File: config.mk
export PLATFORM = asap7
export DESIGN_NAME = gate_exerciser
export DESIGN_NICKNAME = d
export VERILOG_FILES = /design/src/rtl/gate_exerciser.sv
export SDC_FILE = /design/constraint.sdc
export NUM_CORES = 1
export LEC_CHECK = 0
export ABC_AREA = 0
export BUFFER_PORTS_ARGS = -buffer_cell BUFx3_ASAP7_75t_R
export CORE_AREA = 1 1 6.5 6.1
export CORNER = BC
export CTS_CLUSTER_DIAMETER = 20
export DETAILED_ROUTE_END_ITERATION = 8
export DIE_AREA = 0 0 7.5 7.1
export PLACE_DENSITY_LB_ADDON = 0.05
export SYNTH_ARGS = -nofsm -noshare
export SYNTH_HDL_FRONTEND = slang
export SYNTH_SLANG_ARGS = --single-unit
File: constraint.sdc
# times in ps, capacitances in fF
create_clock -name clk -period 205 [get_ports clk]
set_clock_uncertainty 20 [all_clocks]
set_input_delay 10.25 -clock clk [delete_from_list [all_inputs] [get_ports clk]]
set_output_delay 10.25 -clock clk [all_outputs]
set_load 10 [all_outputs]
File: src/rtl/gate_exerciser.sv
// Exhaustive stimulus/response engine for a combinational gate.
// Sweeps every input vector, samples the gate, and scores it against TRUTH.
module gate_exerciser #(
  parameter int                        N_IN   = 2,
  parameter logic [(2**N_IN)-1:0]      TRUTH  = 4'b1000,
  parameter int                        SETTLE = 1
) (
  input  logic            clk,
  input  logic            rst,
  input  logic            start,
  input  logic            dut_y,
  output logic [N_IN-1:0] stim_out,
  output logic            busy,
  output logic            done,
  output logic            pass,
  output logic [N_IN:0]   err_count,
  output logic            fail_valid,
  output logic [N_IN-1:0] first_fail_vec
);

  typedef enum logic [1:0] {
    IDLE,
    RUN,
    DONE
  } state_t;

  localparam logic [3:0]    SET_CNT = 4'(SETTLE);
  localparam logic [N_IN:0] ERR_ONE = (N_IN+1)'(1);
  localparam logic [N_IN-1:0] VEC_ONE = N_IN'(1);

  state_t          state, state_n;
  logic [3:0]      cnt, cnt_n;
  logic [N_IN-1:0] stim_n;
  logic            busy_n;
  logic            done_n;
  logic            pass_n;
  logic [N_IN:0]   err_n;
  logic            fv_n;
  logic [N_IN-1:0] ffv_n;
  logic            mismatch;

  assign mismatch = dut_y != TRUTH[stim_out];

  always_ff @(posedge clk) begin
    if (rst) begin
      state          <= IDLE;
      cnt            <= '0;
      stim_out       <= '0;
      busy           <= 1'b0;
      done           <= 1'b0;
      pass           <= 1'b0;
      err_count      <= '0;
      fail_valid     <= 1'b0;
      first_fail_vec <= '0;
    end else begin
      state          <= state_n;
      cnt            <= cnt_n;
      stim_out       <= stim_n;
      busy           <= busy_n;
      done           <= done_n;
      pass           <= pass_n;
      err_count      <= err_n;
      fail_valid     <= fv_n;
      first_fail_vec <= ffv_n;
    end
  end

  always_comb begin
    state_n = state;
    cnt_n   = cnt;
    stim_n  = stim_out;
    busy_n  = busy;
    done_n  = done;
    pass_n  = pass;
    err_n   = err_count;
    fv_n    = fail_valid;
    ffv_n   = first_fail_vec;
    unique case (state)
      IDLE, DONE: begin
        if (start) begin
          state_n = RUN;
          cnt_n   = SET_CNT;
          stim_n  = '0;
          busy_n  = 1'b1;
          done_n  = 1'b0;
          pass_n  = 1'b0;
          err_n   = '0;
          fv_n    = 1'b0;
          ffv_n   = '0;
        end
      end
      RUN: begin
        if (cnt != 4'd0) begin
          cnt_n = cnt - 4'd1;
        end else begin
          if (mismatch) begin
            err_n = err_count + ERR_ONE;
            if (!fail_valid) begin
              fv_n  = 1'b1;
              ffv_n = stim_out;
            end
          end
          // Last vector ends the sweep before the counter could wrap
          if (stim_out != '1) begin
            stim_n = stim_out + VEC_ONE;
            cnt_n  = SET_CNT;
          end else begin
            state_n = DONE;
            busy_n  = 1'b0;
            done_n  = 1'b1;
            stim_n  = '0;
            pass_n  = (err_n == '0);
          end
        end
      end
      default: state_n = IDLE;
    endcase
  end

endmodule

File: asap7_excerpts/config.mk
# Some lines of asap7/config.mk
# The design's config.mk overrides what is set with ?=.
export DONT_USE_CELLS          = *x1p*_ASAP7* *xp*_ASAP7*
export DONT_USE_CELLS          += SDF* ICG*
export MIN_ROUTING_LAYER       ?= M2
export MIN_CLK_ROUTING_LAYER   ?= M4
export MAX_ROUTING_LAYER       ?= M7
File: asap7_excerpts/tech.lef
# Some lines of asap7/lef/asap7_tech_1x_201209.lef
LAYER M2
  TYPE ROUTING ;
  DIRECTION HORIZONTAL ;
  WIDTH 0.018 ;
  PITCH 0.045 0.036 ;
END M2
LAYER M3
  TYPE ROUTING ;
  DIRECTION VERTICAL ;
  PITCH 0.036 ;
  WIDTH 0.018 ;
END M3
LAYER M4
  TYPE ROUTING ;
  DIRECTION HORIZONTAL ;
  PITCH 0.048 ;
  WIDTH 0.024 ;
END M4
LAYER M5
  TYPE ROUTING ;
  DIRECTION VERTICAL ;
  PITCH 0.048 ;
  WIDTH 0.024 ;
END M5
LAYER M6
  TYPE ROUTING ;
  DIRECTION HORIZONTAL ;
  PITCH 0.064 ;
  WIDTH 0.032 ;
END M6
LAYER M7
  TYPE ROUTING ;
  DIRECTION VERTICAL ;
  PITCH 0.064 ;
  WIDTH 0.032 ;
  TYPE ROUTING ;
  DIRECTION VERTICAL ;
END M7
# Some lines of asap7/lef/asap7sc7p5t_28_R_1x_220121a.lef
SITE asap7sc7p5t
  CLASS CORE ;
  SIZE 0.054 BY 0.270 ;
END asap7sc7p5t
File: asap7_excerpts/setRC.tcl
# Some lines of asap7/setRC.tcl
# kohm/um and fF/um, for estimates until the routed wires are extracted.
set_layer_rc -layer M2 -resistance 4.62311E-02 -capacitance 1.84542E-01
set_layer_rc -layer M3 -resistance 3.63251E-02 -capacitance 1.53955E-01
set_layer_rc -layer M4 -resistance 2.03083E-02 -capacitance 1.89434E-01
set_layer_rc -layer M5 -resistance 1.93005E-02 -capacitance 1.71593E-01
set_layer_rc -layer M6 -resistance 1.18619E-02 -capacitance 1.76146E-01
set_layer_rc -layer M7 -resistance 1.25311E-02 -capacitance 1.47030E-01
set_wire_rc -signal -resistance 3.23151E-02 -capacitance 1.73323E-01
set_wire_rc -clock -resistance 5.13971E-02 -capacitance 1.44549E-01
File: asap7_excerpts/cells.lib
/* An excerpt, not the whole library; the values are those that the flow read. Cells: for some kinds
   of gate, the type with the most instances after synthesis of the first run. Some cells of the
   worst setup path after synthesis of the first run are included. Some of that path's arcs have
   their delay table, with only the index points near the path's slews and loads. Where several
   tables fit an arc's edges, the slowest sets its delay; tables that set no delay on this path are
   left out. Units and nominal conditions, the same in each file, are given once. Everything else is
   left out. */
/* asap7/lib/NLDM/asap7sc7p5t_AO_RVT_FF_nldm_211120.lib.gz */
library (asap7sc7p5t_AO_RVT_FF_nldm_211120) {
  delay_model : table_lookup;
  capacitive_load_unit (1,ff);
  leakage_power_unit : "1pW";
  time_unit : "1ps";
  voltage_unit : "1V";
  input_threshold_pct_fall : 50;
  input_threshold_pct_rise : 50;
  nom_temperature : 0;
  nom_voltage : 0.77;
  output_threshold_pct_fall : 50;
  output_threshold_pct_rise : 50;
  slew_lower_threshold_pct_fall : 10;
  slew_lower_threshold_pct_rise : 10;
  slew_upper_threshold_pct_fall : 90;
  slew_upper_threshold_pct_rise : 90;
  operating_conditions (PVT_0P77V_0C) {
    process : 1;
    temperature : 0;
    voltage : 0.77;
  }
  lu_table_template (delay_template_7x7_x1) {
    variable_1 : input_net_transition;
    variable_2 : total_output_net_capacitance;
  }
  cell (AO21x1_ASAP7_75t_R) {
    area : 0.08748;
    leakage_power () {
      value : 82.0151;
    }
    pin (Y) {
      direction : output;
      function : "(A1 * A2) + (B)";
    }
    pin (A1) {
      direction : input;
      capacitance : 0.620008;
      rise_capacitance : 0.620008;
      fall_capacitance : 0.611597;
    }
    pin (A2) {
      direction : input;
      capacitance : 0.634173;
      rise_capacitance : 0.634173;
      fall_capacitance : 0.634001;
    }
    pin (B) {
      direction : input;
      capacitance : 0.634463;
      rise_capacitance : 0.626818;
      fall_capacitance : 0.634463;
    }
  }
  cell (AO21x2_ASAP7_75t_R) {
    area : 0.10206;
    pin (Y) {
      direction : output;
      function : "(A1 * A2) + (B)";
      timing () {
        related_pin : "B";
        timing_sense : positive_unate;
        timing_type : combinational;
        when : "(!A1 * !A2)";
        cell_rise (delay_template_7x7_x1) {
          index_1 ("10, 20, 40");
          index_2 ("1.44, 2.88, 5.76");
          values ( \
            "13.3246, 15.5158, 19.5575", \
            "16.0023, 18.182, 22.2212", \
            "19.526, 21.7425, 25.8208" \
          );
        }
      }
    }
    pin (A1) {
      direction : input;
      capacitance : 0.619635;
      rise_capacitance : 0.619635;
      fall_capacitance : 0.612907;
    }
    pin (A2) {
      direction : input;
      capacitance : 0.635558;
      rise_capacitance : 0.635482;
      fall_capacitance : 0.635558;
    }
    pin (B) {
      direction : input;
      capacitance : 0.635811;
      rise_capacitance : 0.628616;
      fall_capacitance : 0.635811;
    }
  }
  cell (AO31x2_ASAP7_75t_R) {
    area : 0.23328;
    pin (Y) {
      direction : output;
      function : "(A1 * A2 * A3) + (B)";
      timing () {
        related_pin : "A3";
        timing_sense : positive_unate;
        timing_type : combinational;
        cell_rise (delay_template_7x7_x1) {
          index_1 ("10, 20, 40, 80");
          index_2 ("5.76, 11.52, 23.04");
          values ( \
            "23.5453, 31.5063, 46.8694", \
            "24.7741, 32.7472, 48.108", \
            "26.6674, 34.6951, 50.1074", \
            "29.5413, 37.6199, 53.0977" \
          );
        }
      }
    }
    pin (A1) {
      direction : input;
      capacitance : 1.23661;
      rise_capacitance : 1.22024;
      fall_capacitance : 1.23661;
    }
    pin (A2) {
      direction : input;
      capacitance : 1.15767;
      rise_capacitance : 1.15767;
      fall_capacitance : 1.15603;
    }
    pin (A3) {
      direction : input;
      capacitance : 1.1476;
      rise_capacitance : 1.1476;
      fall_capacitance : 1.14603;
    }
    pin (B) {
      direction : input;
      capacitance : 0.995971;
      rise_capacitance : 0.995971;
      fall_capacitance : 0.99529;
    }
  }
}
/* asap7/lib/NLDM/asap7sc7p5t_INVBUF_RVT_FF_nldm_220122.lib.gz */
library (asap7sc7p5t_INVBUF_RVT_FF_nldm_211120) {
  lu_table_template (delay_template_7x7_x1) {
    variable_1 : input_net_transition;
    variable_2 : total_output_net_capacitance;
  }
  cell (BUFx6f_ASAP7_75t_R) {
    area : 0.1458;
    pin (Y) {
      direction : output;
      function : "A";
      timing () {
        related_pin : "A";
        timing_sense : positive_unate;
        timing_type : combinational;
        cell_rise (delay_template_7x7_x1) {
          index_1 ("10, 20");
          index_2 ("2.88, 5.76");
          values ( \
            "12.7552, 14.4453", \
            "15.2904, 17.0001" \
          );
        }
      }
    }
    pin (A) {
      direction : input;
      capacitance : 1.33316;
      rise_capacitance : 1.33316;
      fall_capacitance : 1.32962;
    }
  }
  cell (INVx1_ASAP7_75t_R) {
    area : 0.04374;
    leakage_power () {
      value : 32.6162;
    }
    pin (Y) {
      direction : output;
      function : "!A";
    }
    pin (A) {
      direction : input;
      capacitance : 0.683716;
      rise_capacitance : 0.683678;
      fall_capacitance : 0.683716;
    }
  }
}
/* asap7/lib/NLDM/asap7sc7p5t_SIMPLE_RVT_FF_nldm_211120.lib.gz */
library (asap7sc7p5t_SIMPLE_RVT_FF_nldm_250407) {
  lu_table_template (delay_template_7x7) {
    variable_1 : input_net_transition;
    variable_2 : total_output_net_capacitance;
  }
  cell (AND4x2_ASAP7_75t_R) {
    area : 0.11664;
    pin (Y) {
      direction : output;
      function : "(A * B * C * D)";
      timing () {
        related_pin : "B";
        timing_sense : positive_unate;
        timing_type : combinational;
        cell_rise (delay_template_7x7) {
          index_1 ("5, 10, 20");
          index_2 ("2.88, 5.76");
          values ( \
            "28.3533, 33.6849", \
            "29.3006, 34.6245", \
            "31.3066, 36.6259" \
          );
        }
      }
    }
    pin (A) {
      direction : input;
      capacitance : 0.656848;
      rise_capacitance : 0.655768;
      fall_capacitance : 0.656848;
    }
    pin (B) {
      direction : input;
      capacitance : 0.613642;
      rise_capacitance : 0.613642;
      fall_capacitance : 0.602716;
    }
    pin (C) {
      direction : input;
      capacitance : 0.611367;
      rise_capacitance : 0.611367;
      fall_capacitance : 0.600087;
    }
    pin (D) {
      direction : input;
      capacitance : 0.629098;
      rise_capacitance : 0.629098;
      fall_capacitance : 0.616871;
    }
  }
  cell (AND5x1_ASAP7_75t_R) {
    area : 0.11664;
    pin (Y) {
      direction : output;
      function : "(A * B * C * D * E)";
      timing () {
        related_pin : "D";
        timing_sense : positive_unate;
        timing_type : combinational;
        cell_rise (delay_template_7x7) {
          index_1 ("20, 40");
          index_2 ("5.76, 11.52, 23.04");
          values ( \
            "45.0067, 60.9195, 91.405", \
            "47.126, 63.0928, 93.5832" \
          );
        }
      }
    }
    pin (A) {
      direction : input;
      capacitance : 0.565781;
      rise_capacitance : 0.563914;
      fall_capacitance : 0.565781;
    }
    pin (B) {
      direction : input;
      capacitance : 0.521039;
      rise_capacitance : 0.521039;
      fall_capacitance : 0.510908;
    }
    pin (C) {
      direction : input;
      capacitance : 0.519626;
      rise_capacitance : 0.519626;
      fall_capacitance : 0.508592;
    }
    pin (D) {
      direction : input;
      capacitance : 0.519304;
      rise_capacitance : 0.519304;
      fall_capacitance : 0.507665;
    }
    pin (E) {
      direction : input;
      capacitance : 0.560405;
      rise_capacitance : 0.560405;
      fall_capacitance : 0.547897;
    }
  }
  cell (NOR2x1_ASAP7_75t_R) {
    area : 0.08748;
    cell_leakage_power : 45.8729;
    leakage_power () {
      value : 45.8729;
    }
    pin (Y) {
      direction : output;
      function : "(!A * !B)";
    }
    pin (A) {
      direction : input;
      capacitance : 1.08944;
      rise_capacitance : 1.05275;
      fall_capacitance : 1.08944;
    }
    pin (B) {
      direction : input;
      capacitance : 1.10419;
      rise_capacitance : 1.10419;
      fall_capacitance : 1.10223;
    }
  }
}
/* asap7/lib/NLDM/asap7sc7p5t_SEQ_RVT_FF_nldm_220123.lib */
library (asap7sc7p5t_SEQ_RVT_FF_nldm_220123) {
  lu_table_template (delay_template_7x7) {
    variable_1 : input_net_transition;
    variable_2 : total_output_net_capacitance;
  }
  cell (DFFHQNx1_ASAP7_75t_R) {
    area : 0.2916;
    leakage_power () {
      value : 150.698;
    }
    pin (QN) {
      direction : output;
      function : "IQN";
      timing () {
        related_pin : "CLK";
        timing_sense : non_unate;
        timing_type : rising_edge;
        cell_rise (delay_template_7x7) {
          index_1 ("5, 10");
          index_2 ("0.72, 1.44");
          values ( \
            "33.7549, 37.0862", \
            "35.3278, 38.6193" \
          );
        }
      }
    }
    pin (CLK) {
      direction : input;
      capacitance : 0.52201;
      rise_capacitance : 0.517449;
      fall_capacitance : 0.52201;
    }
    pin (D) {
      direction : input;
      capacitance : 0.62135;
      rise_capacitance : 0.62135;
      fall_capacitance : 0.619256;
    }
    ff (IQN,IQNN) {
      clocked_on : "CLK";
      next_state : "!D";
    }
  }
}
Word-level counts from Yosys, hierarchy flattened
Cells that the tools add are included.
{ "totals": {"in_bits": 4, "reg_bits": 17, "memories": 0, "latch_bits": 0, "mem_bits_ro": 0, "out_inout_bits": 11, "ram_bits": 0} }
{ "op_classes": {"reduce_logical": 11, "n_eq_ne": 10, "n_lt_le_gt_ge": 1, "div_mod_pow": 0, "bitwise_logic": 0, "n_mul": 0, "shifts": 0, "add_sub_neg": 3, "muxes": 38} }
{ "op_table": {"columns": ["operator", "n"], "rows": [
  ["$mux 2", 9],
  ["$mux 3", 5],
  ["$mux 4", 3],
  ["$ne 2x2->1 const B", 6],
  ["$pmux 2 s2", 3],
  ["$mux 1", 11],
  ["$reduce_and 3->1", 3],
  ["$pmux 1 s2", 4],
  ["$pmux 4 s2", 1],
  ["$reduce_and 4->1", 2],
  ["$pmux 3 s2", 1],
  ["$reduce_and 5->1", 1],
  ["$reduce_bool 4->1", 1],
  ["$sub 4x1->4 const B", 1],
  ["$add 3x1->3 const B", 1],
  ["$logic_not 3->1", 1],
  ["$lt 2x3->1 const B", 1],
  ["$ne 3x3->1 const B", 1],
  ["$add 2x1->2 const B", 1],
  ["$bmux 1 s2", 1],
  ["$eq 2x1->1 const B", 1],
  ["$eq 2x2->1 const B", 1],
  ["$logic_not 2->1", 1],
  ["$reduce_bool 2->1", 1],
  ["2 further kinds", 2]
]} }

Longest topological paths before layout
Gate-level depths: netlist of the first run.
{ "logic_depth": {"ltp_word": 10, "depth_mapped": 5, "mapped_depth_nobuf": 4} }

Least setup slack after synthesis of the first run
OpenSTA, ideal clock, no wires.
{ "synth_timing": {"kind": "register to register", "from": "reg cnt[0]", "to": "reg first_fail_vec[1]", "slack_ps": 13.5, "required_ps": 170.0, "setup_ps": 15.0, "path_stages_with_launch": 6, "arrival_time_ps": 156.5, "path_buffers": 1, "period_less_slack_ps": 191.5, "path_cell_list": "DFFHQNx1 BUFx6f AND4x2 AO31x2 AND5x1 AO21x2"} }
{ "synth_between": {"elab_chain_len": 3} }
{ "synth_lines": {"columns": ["item", "line", "text"], "rows": [
  ["from (decl)", "32", "logic [3:0] cnt, cnt_n;"],
  ["from (signal assigned)", "57", "cnt <= cnt_n;"],
  ["$reduce_bool 4->1", "93", "if (cnt != 4'd0) begin"],
  ["$ne 2x2->1 (no line)", null, null],
  ["$reduce_and 5->1 (no line)", null, null],
  ["to (signal assigned)", "64", "first_fail_vec <= ffv_n;"],
  ["to (decl)", "18", "output logic [N_IN-1:0] first_fail_vec"]
]} }
No other way between the ends.
A chain may end at the register's enable or synchronous reset.

Final worst setup path of the first run
{ "layout_timing": {"from": "reg stim_out[0]", "to": "reg err_count[1]"} }
{ "layout_between": {"elab_chain_len": 8} }
{ "layout_lines": {"columns": ["item", "line", "text"], "rows": [
  ["from (decl)", "12", "output logic [N_IN-1:0] stim_out,"],
  ["from (signal assigned)", "58", "stim_out <= stim_n;"],
  ["$bmux 1 s2", "42", "assign mismatch = dut_y != TRUTH[stim_out];"],
  ["$mux 1 (implied by the code)", "42", null],
  ["$ne 1x1->1", "42", null],
  ["$mux 3", "96", "if (mismatch) begin"],
  ["$mux 3", "93", null],
  ["$mux 3", "78", "unique case (state)"],
  ["$mux 3", "93", null],
  ["$pmux 3 s2", "78", null],
  ["to (signal assigned)", "62", "err_count <= err_n;"],
  ["to (decl)", "16", "output logic [N_IN:0] err_count,"]
]} }
No other way between the ends. The select of a mux whose other input is x is not followed.

Use of the excerpt's cells after synthesis of the first run
{ "synth_cells_by_type": {"columns": ["lib_cell", "n", "total_area_um2"], "rows": [
  ["DFFHQNx1", 17, 4.957],
  ["INVx1", 14, 0.612],
  ["NOR2x1", 13, 1.137],
  ["AO21x1", 8, 0.700],
  ["AND5x1", 3, 0.350],
  ["BUFx6f", 2, 0.292],
  ["AO21x2", 2, 0.204],
  ["AO31x2", 1, 0.233],
  ["AND4x2", 1, 0.117],
  ["other types (22)", 49, 5.336],
  ["all cells", 110, 13.938]
]} }

Slew, load and delay along the worst setup path after synthesis of the first run
OpenSTA, ideal clock, no wires.
{ "synth_path_start": {"kind": "register to register", "launch_clk_at_ps": 0.0} }
{ "synth_arcs": {"columns": ["lib_cell", "pins", "edge_in_out", "input_slew_ps", "fanout", "load_cap_fF", "cell_delay_ps", "out_arrival_ps"], "rows": [
  ["DFFHQNx1", "CLK to QN", "rise to rise", 0.0, 1, 1.33, 35.1, 35.1],
  ["BUFx6f", "A to Y", "rise to rise", 16.7, 6, 5.54, 16.0, 51.1],
  ["AND4x2", "B to Y", "rise to rise", 9.1, 5, 5.25, 33.5, 84.6],
  ["AO31x2", "A3 to Y", "rise to rise", 23.8, 8, 7.46, 27.5, 112.1],
  ["AND5x1", "D to Y", "rise to rise", 26.9, 1, 0.63, 31.5, 143.6],
  ["AO21x2", "B to Y", "rise to rise", 12.7, 1, 0.62, 12.8, 156.5]
]} }
{ "synth_capture": {"arrival_time_ps": 156.5, "required_ps": 170.0, "slack_ps": 13.5} }

==> results of run 1 <==
## layout make-up
cell class	instances	share of cell area (%)
Sequential cell	17	29.7
Timing Repair Buffer	24	12.1
Inverter	15	4.10
Clock buffer	4	1.75
Tap cell	36	6.29
Multi-Input combinational cell	73	46.1
## synth_stat cells, types with 2 or more instances
master	instances
AO21x2_ASAP7_75t_R	2
AO21x1_ASAP7_75t_R	8
OA21x2_ASAP7_75t_R	5
OR3x1_ASAP7_75t_R	3
OAI21x1_ASAP7_75t_R	4
AND3x1_ASAP7_75t_R	4
NAND2x1_ASAP7_75t_R	5
BUFx6f_ASAP7_75t_R	2
DFFHQNx1_ASAP7_75t_R	17
AND5x1_ASAP7_75t_R	3
OA211x2_ASAP7_75t_R	4
NOR2x1_ASAP7_75t_R	13
AOI21x1_ASAP7_75t_R	3
AND2x2_ASAP7_75t_R	6
AND4x1_ASAP7_75t_R	2
INVx1_ASAP7_75t_R	14
## stage by stage
step	instance area, µm²	power (µW)	worst slack (ps)	util [%]	instances
2_1_floorplan	13.9	195	13.5	-	110
3_3_place_gp	16.0	204	20.2	60.2	159
3_5_place_dp	16.0	204	17.7	60.2	159
4_1_cts	16.7	269	20.2	63.0	169
5_1_grt	16.7	276	15.2	63.0	169
6_report	16.7	269	19.5	63.0	169
## placed cells by master, fill, tap and decap left out
cell                  Yosys  final
AO21x1_ASAP7_75t_R        8      8
AOI211x1_ASAP7_75t_R      1      1
OR3x1_ASAP7_75t_R         3      3
AND4x2_ASAP7_75t_R        1      1
AND2x2_ASAP7_75t_R        6      6
INVx3_ASAP7_75t_R         1      1
DFFHQNx1_ASAP7_75t_R     17     17
NAND2x1_ASAP7_75t_R       5      5
BUFx2_ASAP7_75t_R         0     10
BUFx3_ASAP7_75t_R         1     18
OA21x2_ASAP7_75t_R        5      5
AOI21x1_ASAP7_75t_R       3      3
AND3x1_ASAP7_75t_R        4      4
AND5x1_ASAP7_75t_R        3      3
OAI21x1_ASAP7_75t_R       4      4
AO22x2_ASAP7_75t_R        1      1
NOR2x1_ASAP7_75t_R       13     13
INVx1_ASAP7_75t_R        14     14
AO32x1_ASAP7_75t_R        1      1
NOR3x1_ASAP7_75t_R        1      1
AO221x2_ASAP7_75t_R       1      1
AND3x4_ASAP7_75t_R        1      1
AO31x2_ASAP7_75t_R        1      1
AO221x1_ASAP7_75t_R       1      1
OA211x2_ASAP7_75t_R       4      4
OR4x2_ASAP7_75t_R         1      1
AO21x2_ASAP7_75t_R        2      2
AND4x1_ASAP7_75t_R        2      2
NAND3x1_ASAP7_75t_R       1      1
## registers in the layout, indices dropped and copies added (netlist names), 2 cells and up
signal / count
state: 2
stim_out: 2
first_fail_vec: 2
err_count: 3
cnt: 4
## power by group
| group | switching, µW | internal (µW) | total, µW |
|---|---|---|---|
| Sequential | 4.45 | 130 | 134 |
| Clock | 40.7 | 26.1 | 66.8 |
| Combinational | 40.8 | 27.4 | 68.2 |
| Total | 85.9 | 183 | 269 |
## metal layers
metal	global-route usage, %	vias up	routed length, µm
M7	0	-	0
M6	0	0	0
M5	2.18	0	6
M4	2.45	9	28
M3	11.8	62	120
M2	14.9	555	100
M1	-	427	-
## worst max-delay path by stage
stage           startpoint  cells after the start           endpoint
2_1_floorplan       cnt[0]                      5  first_fail_vec[1]
3_3_place_gp   stim_out[0]                      4       err_count[1]
3_5_place_dp   stim_out[0]                      4       err_count[1]
4_1_cts        stim_out[0]                      4       err_count[1]
5_1_grt        stim_out[0]                      4       err_count[1]
6_report       stim_out[0]                      4       err_count[1]
## critical path, delay by kind of cell, from the launching register on
kind | cells | cell delay (ps)
AO/OA/AOI/OAI | 1 | 17
flip-flops | 1 | 57
AND/OR/NAND/NOR | 3 | 84
## cell families (layout without fill, tap and decap cells)
kind of cell | count (synthesis) | after routing | share of synthesized area [%]
flops | 17 | 17 | 35.6
buf+inv | 20 | 43 | 9.21
compound gates | 32 | 32 | 26.4
simple gates | 41 | 41 | 28.9
==> impl_metrics.tcl, run 1 <==
set metrics [dict create \
    floorplan.io_pins 15 \
    critical_path.max_stage_delay_ps 57 \
    first_pass_iters 3 \
    cts_setup_buffers 0 \
    placeableCoreArea_um2 26.5 \
    drt.antenna.violating_nets 0 \
    slew_violations 0 \
    ys_types 31 \
    clk-insertion-delay-late_ps 33 \
    multiInputGateArea_um2 7.70 \
    clock_input_transition_at_the_sequential_cells_of_the_worst_setup_and_hold_paths_ps 23 \
    ys_seq_area_share_pct 35.6 \
    power_per_cell_area_nw_per_um2 16100 \
    total_global_routing_overflow 0 \
    initial_core_util_pct 52.6 \
    io_buffers 14 \
    placement_rows 18 \
    die-area_um2 53.3 \
    finalNetCount 138 \
    cts-htree-levels 1 \
    cts_made_buffers 3 \
    die-height_um 7.10 \
    fmaxAchievable_mhz 5390 \
    layout.filler_cells 163 \
    critical_path.max_fanout 7 \
    max_cap_viol_count 0 \
    finalHoldViolations 0 \
    worst_r2r_endpoint "err_count[1]" \
    ys_ff_latch 17 \
    syn_nets 114 \
    min_path_cells 4 \
    worst_hold_path_type "primary input to flip-flop" \
    cts_hold_buffers 6 \
    track_usage_pct 6.39 \
    worstSetupStartpointType "flip-flop" \
    max-slew-margin-rel_pct 82.2 \
    worstSetupPathType "flip-flop to flip-flop" \
    post-route-drc-count 0 \
    setup_repair_after_global_routing_missed_its_margin "false" \
    initialDrtViolationCount 20 \
    worst_ir_drop_vdd_mv 6.60 \
    clockRootBuffer "BUFx2_ASAP7_75t_R" \
    worst-slew-pin-transition_ps 57.1 \
    insertedDiodeCount 0 \
    timing.critical_path.arrival_ps 192 \
    post_synth_main_area_contributors "DFFHQNx1_ASAP7_75t_R, NOR2x1_ASAP7_75t_R, AO21x1_ASAP7_75t_R" \
    via_per_inst 6.23 \
    synthToLayoutAreaGrowth_pct 19.8 \
    synth_top_cell_by_area "DFFHQNx1_ASAP7_75t_R" \
    postRouteWirelength_um 255 \
    worst-r2r-setup-slack_ps 20 \
    routed_wire_length_per_instance_um 1.51 \
    synth-main-ff-cell "DFFHQNx1_ASAP7_75t_R" \
    netlist.area_leader.share_pct 35.6 \
    worst_r2r_path_depth 4 \
    timing.final.crit_share_pct 90.5 \
    setup_failing_eps_final 0 \
    syn-cell-area_um2 13.9 \
    first_pass_grt_wire_length_um 449 \
    maximum_number_of_pins_on_one_net_before_global_route_repair 10 \
    route.vias.total 1053 \
    synthArstFlopShare_pct 0 \
    critical_path.cell_chain "OR3x1 > NAND2x1 > AND5x1 > AO221x2" \
    cts_tree "done" \
    worst_path_max_delay_cell "DFFHQNx1_ASAP7_75t_R" \
    synth.yosys.warnings 1 \
    ctsLongestPathBuffers 2 \
    cts.sink_count 17 \
    cts_repair_resize_count 0 \
    p_leak_uw 0.0104 \
    r2r-start "stim_out[0]" \
    post-route-min-period_ps 185 \
    worst_ep_required_time_ps 211 \
    final_layout_size_suffix_gt1_share_pct 39.1 \
    gp_routability_congestion 0.488 \
    run_status "finished clean" \
    post_synth.cell_area_avg_um2 0.127 \
    hp-start "dut_y" \
    finalHoldWorstSlack_ps 2.59 \
    end_kind "flip-flop" \
    worstHoldEndpoint "err_count[1]" \
    dp.final_hpwl_um 187 \
    synthCells 110 \
    setup_total_negative_slack_ps 0 \
    die_w_um 7.50 \
    grt_pass1_vias 1026 \
    area.sequential_um2 4.96 \
]
Note: power is estimated with default switching activity, not from simulation.
==> inputs of run 2 (changes only) <==
==> constraint.sdc (replaced) <==
# times in ps, capacitances in fF
create_clock -name clk -period 220 [get_ports clk]
set_clock_uncertainty 20 [all_clocks]
set_input_delay 11 -clock clk [delete_from_list [all_inputs] [get_ports clk]]
set_output_delay 11 -clock clk [all_outputs]
set_load 10 [all_outputs]
==> run 2 against run 1 <==
Against the previous run: register-to-register slack improved by 11 ps; largest cell class unchanged; combinational power fell by 8.9%; hold slack got worse by 1.1 ps; die area did not move.
==> impl_metrics.tcl, run 2 (synthesized netlist as in run 1, its figures left out) <==
set metrics [dict create \
    run_status "finished clean" \
    max_cap_viol_count 0 \
    post-route-min-period_ps 190 \
    worst-slew-pin-transition_ps 57.1 \
    synthToLayoutAreaGrowth_pct 19.7 \
    placement_rows 18 \
    critical_path.max_fanout 8 \
    worst_hold_path_type "primary input to flip-flop" \
    dpl.cell_count 157 \
    power_per_cell_area_nw_per_um2 16600 \
    dp_worst_setup_slack_ps 28.7 \
    net-switching-power_uw 81.7 \
    placeableCoreArea_um2 26.5 \
    route.vias.total 1058 \
    cts_setup_buffers 0 \
    final_cell_mix "DFFHQNx1_ASAP7_75t_R, BUFx3_ASAP7_75t_R, INVx1_ASAP7_75t_R, NOR2x1_ASAP7_75t_R, BUFx2_ASAP7_75t_R" \
    final_layout_size_suffix_gt1_share_pct 38.2 \
    total_global_routing_overflow 0 \
    worst_ir_drop_vdd_mv 6.40 \
    setup_total_negative_slack_ps 0 \
    gp_routability_congestion 0.489 \
    setup_repair_after_global_routing_missed_its_margin "false" \
    report.power.total_uw 277 \
    first_pass_iters 2 \
    cts_hold_buffers 6 \
    cts-htree-levels 1 \
    reg_top3 "cnt: 4 flops, err_count: 3 flops" \
    worstSetupStartpointType "flip-flop" \
    postRouteWirelength_um 248 \
    cts.sink_count 17 \
    initial_core_util_pct 52.6 \
    max-slew-margin-rel_pct 82.2 \
    dp.final_hpwl_um 188 \
    die_w_um 7.50 \
    die-area_um2 53.3 \
    clk-insertion-delay-late_ps 33 \
    finalHoldWorstSlack_ps 1.53 \
    maximum_number_of_pins_on_one_net_before_global_route_repair 11 \
    largest_register_ffs 4 \
    cell_internal_power_uw 195 \
    fmaxAchievable_mhz 5280 \
    critical_path.max_stage_delay_ps 50 \
    crit_family "simple AND/OR/NAND/NOR gates" \
    finalNetCount 136 \
    area.sequential_um2 4.96 \
    worst_ep_required_time_ps 227 \
    layout_commonest_cell "DFFHQNx1_ASAP7_75t_R" \
    timing.final.crit_share_pct 86.1 \
    via_per_inst 6.34 \
    drt.antenna.violating_nets 0 \
    track_usage_pct 6.19 \
    layout.filler_cells 153 \
    slew_violations 0 \
    worst_path_max_delay_cell "DFFHQNx1_ASAP7_75t_R" \
    clockRootBuffer "BUFx2_ASAP7_75t_R" \
    critical_path_buf_inv_count 0 \
    die-height_um 7.10 \
    critical_path.cell_chain "AND4x2 > AND3x4 > AND5x1 > AO221x2" \
    worstSetupPathType "flip-flop to flip-flop" \
    io_buffers 14 \
    layoutNonFillerInstCount 167 \
    timing.critical_path.arrival_ps 196 \
    comb_power_share_pct 22.4 \
    initialDrtViolationCount 23 \
    p_sw_share_pct 29.5 \
    post-route-drc-count 0 \
    top_register "cnt" \
    p_leak_uw 0.0102 \
    timing.final.ws_setup_ps 30.5 \
    cts_repair_resize_count 0 \
    routed_wire_length_per_instance_um 1.49 \
    finalHoldViolations 0 \
    grt_pass1_vias 972 \
    cts_made_buffers 3 \
    multiInputGateArea_um2 7.70 \
    clock_power_share_pct 32.3 \
    setup_failing_eps_final 0 \
    clock_input_transition_at_the_sequential_cells_of_the_worst_setup_and_hold_paths_ps 24 \
    ctsLongestPathBuffers 2 \
    first_pass_grt_wire_length_um 433 \
    insertedDiodeCount 0 \
    end_kind "flip-flop" \
    floorplan.io_pins 15 \
    sequentialPowerShare_pct 45.3 \
    cts_tree "done" \
]
## run 2: metrics by stage
step / cell area (µm²) / utilization [%]
CTS: 16.7 / 62.9
global route: 16.7 / 62.9
floorplan: 13.9 / -
detailed placement: 15.8 / 59.6
finish: 16.7 / 62.9
global placement: 15.8 / 59.6
## run 2: final cells by class
| class | count | area share [%] |
|---|---|---|
| multi-input cells | 73 | 46.2 |
| flip-flops and latches | 17 | 29.7 |
| repair buffers | 22 | 11.0 |
| well taps | 36 | 6.29 |
| inverters | 15 | 4.11 |
| clock buffers | 4 | 2.71 |
## run 2: final timing paths
check	from	to	slack [ps]	cells after the start
worst max-delay path	cnt[1]	err_count[1]	30	4
worst min-delay path	start	state[0]	2	5
worst max register to register	cnt[1]	err_count[1]	30	4
worst min register to register	pass	pass	27	2
## run 2: per-layer routing
layer	up-vias	wire length, µm	global-route usage (%)
M5	0	6	1.45
M2	547	102	14.9
M7	-	0	0
M6	0	0	0
M3	77	114	11.6
M1	423	-	-
M4	11	25	2.22
## run 2: power groups by stage
stage                     sequential, µW  combinational (µW)  clock [µW]
after floorplan                      128                53.3           0
after global placement               130                59.3           0
after detailed placement             130                59.4           0
after CTS                            125                62.2        89.1
after global routing                 126                64.9        92.8
final                                125                62.1        89.3
## run 2: worst reg2reg max path: stages (launching register included)
cell and delay, ps:
DFFHQNx1_ASAP7_75t_R 50, AND4x2_ASAP7_75t_R 38, AND3x4_ASAP7_75t_R 27, AND5x1_ASAP7_75t_R 31
AO221x2_ASAP7_75t_R 17
==> inputs of run 3 (changes only) <==
==> constraint.sdc (replaced) <==
# times in ps, capacitances in fF
create_clock -name clk -period 230 [get_ports clk]
set_clock_uncertainty 20 [all_clocks]
set_input_delay 11.5 -clock clk [delete_from_list [all_inputs] [get_ports clk]]
set_output_delay 11.5 -clock clk [all_outputs]
set_load 10 [all_outputs]
==> run 3 against run 2 <==
Against the previous run: flip-flop and latch count unchanged; sequential share of layout area unchanged; die area unchanged; setup slack better by 8.6 ps; wire length down 0.81%.
==> impl_metrics.tcl, run 3 (synthesized netlist as in run 1, its figures left out) <==
set metrics [dict create \
    worstHoldEndpoint "state[0]" \
    timing.final.crit_share_pct 83.0 \
    worst_ep_required_time_ps 236 \
    post-route-drc-count 0 \
    end_kind "flip-flop" \
    r2r-start "cnt[1]" \
    postRouteWirelength_um 246 \
    cts_tree "done" \
    power_per_cell_area_nw_per_um2 15800 \
    clockRootBuffer "BUFx2_ASAP7_75t_R" \
    fmaxAchievable_mhz 5240 \
    post-route-min-period_ps 191 \
    layout_commonest_cell "DFFHQNx1_ASAP7_75t_R" \
    routed_wire_length_per_instance_um 1.47 \
    worst_hold_path_type "primary input to flip-flop" \
    p_leak_uw 0.0102 \
    placeableCoreArea_um2 26.5 \
    setup_failing_eps_final 0 \
    min_path_cells 5 \
    finalHoldViolations 0 \
    via_per_inst 6.23 \
    track_usage_pct 6.32 \
    final_cell_mix "DFFHQNx1_ASAP7_75t_R, BUFx3_ASAP7_75t_R, INVx1_ASAP7_75t_R, NOR2x1_ASAP7_75t_R, BUFx2_ASAP7_75t_R" \
    initial_core_util_pct 52.6 \
    worst-slew-pin-transition_ps 56.6 \
    timing.final.ws_setup_ps 39.1 \
    cts-htree-levels 1 \
    grt_pass1_vias 1024 \
    worst-r2r-setup-slack_ps 39 \
    die_w_um 7.50 \
    clock_input_transition_at_the_sequential_cells_of_the_worst_setup_and_hold_paths_ps 23 \
    worst_r2r_endpoint "err_count[1]" \
    synthToLayoutAreaGrowth_pct 19.7 \
    largest_register_ffs 4 \
    dp_worst_setup_slack_ps 39.5 \
    report.power.total_uw 263 \
    max-slew-margin-rel_pct 82.3 \
    run_status "finished clean" \
    ctsLongestPathBuffers 2 \
    top_register "cnt" \
    critical_path.max_fanout 8 \
    gp_routability_congestion 0.481 \
    route.vias.total 1040 \
    placement_rows 18 \
    first_pass_grt_wire_length_um 438 \
    clk-insertion-delay-late_ps 34 \
    reg_top3 "cnt: 4 flops, err_count: 3 flops" \
    cts_made_buffers 3 \
    timing.critical_path.arrival_ps 197 \
    worstSetupPathType "flip-flop to flip-flop" \
    worstSetupStartpointType "flip-flop" \
    finalNetCount 136 \
    die-height_um 7.10 \
    setup_total_negative_slack_ps 0 \
    first_pass_iters 2 \
    initialDrtViolationCount 24 \
    worst_r2r_path_depth 4 \
    floorplan.io_pins 15 \
    max_cap_viol_count 0 \
    dp.final_hpwl_um 188 \
    maximum_number_of_pins_on_one_net_before_global_route_repair 11 \
    die-area_um2 53.3 \
    final_layout_size_suffix_gt1_share_pct 38.2 \
    insertedDiodeCount 0 \
    cts.sink_count 17 \
    worst_ir_drop_vdd_mv 5.73 \
    drt.antenna.violating_nets 0 \
    setup_repair_after_global_routing_missed_its_margin "false" \
    hp-start "start" \
    total_global_routing_overflow 0 \
    layout.filler_cells 157 \
    slew_violations 0 \
    io_buffers 14 \
]
==> run 3: repair_timing <==
item / in CTS / in global routing
setup buffers: 0 / 0
gates resized for setup: 0 / 0
endpoints found under the hold margin: 14 / 0
hold buffers: 6 / 0
==> run 3: stage by stage <==
| stage | hold slack (ps) | std cells | area [µm²] | utilization (%) |
|---|---|---|---|---|
| 2_1_floorplan | 3.48 | 110 | 13.9 | - |
| 3_3_place_gp | 11.4 | 157 | 15.8 | 59.6 |
| 3_5_place_dp | 10.9 | 157 | 15.8 | 59.6 |
| 4_1_cts | 1.56 | 167 | 16.7 | 62.9 |
| 5_1_grt | 2.66 | 167 | 16.7 | 62.9 |
| 6_report | 2.48 | 167 | 16.7 | 62.9 |
==> run 3: worst max path at each step <==
stage / start / end / slack [ps]
5_1_grt: cnt[1] / err_count[1] / 37
6_report: cnt[1] / err_count[1] / 39
4_1_cts: cnt[1] / err_count[1] / 40
3_5_place_dp: cnt[1] / first_fail_vec[1] / 40
2_1_floorplan: cnt[0] / first_fail_vec[1] / 39
3_3_place_gp: cnt[1] / first_fail_vec[1] / 41
==> run 3: worst max-delay path: stages, from the launching register on <==
cell	delay, ps
DFFHQNx1_ASAP7_75t_R	50
AND4x2_ASAP7_75t_R	38
AND3x4_ASAP7_75t_R	26
AND5x1_ASAP7_75t_R	30
AO221x2_ASAP7_75t_R	17
==> run 3: layout make-up <==
cell class / count / area [µm²] / share of cell area (%)
timing repair buffer: 22 / 1.84 / 11.0
clock buffer: 4 / 0.452 / 2.71
tap: 36 / 1.05 / 6.29
sequential: 17 / 4.96 / 29.7
multi-input combinational: 73 / 7.70 / 46.2
inverter: 15 / 0.685 / 4.11
==> run 3: where the power goes <==
group	switching (µW)	internal (µW)	total, µW
sequential	3.84	116	119
clock	37.0	46.9	84.0
combinational	36.2	23.9	60.1
==> run 3: layer usage <==
metal / vias up / routed length, µm / global-route usage, %
M7: - / 0 / 0
M2: 556 / 108 / 14.9
M5: 0 / 8 / 2.50
M3: 51 / 111 / 11.8
M6: 0 / 0 / 0
M4: 10 / 17 / 1.76
M1: 423 / - / -
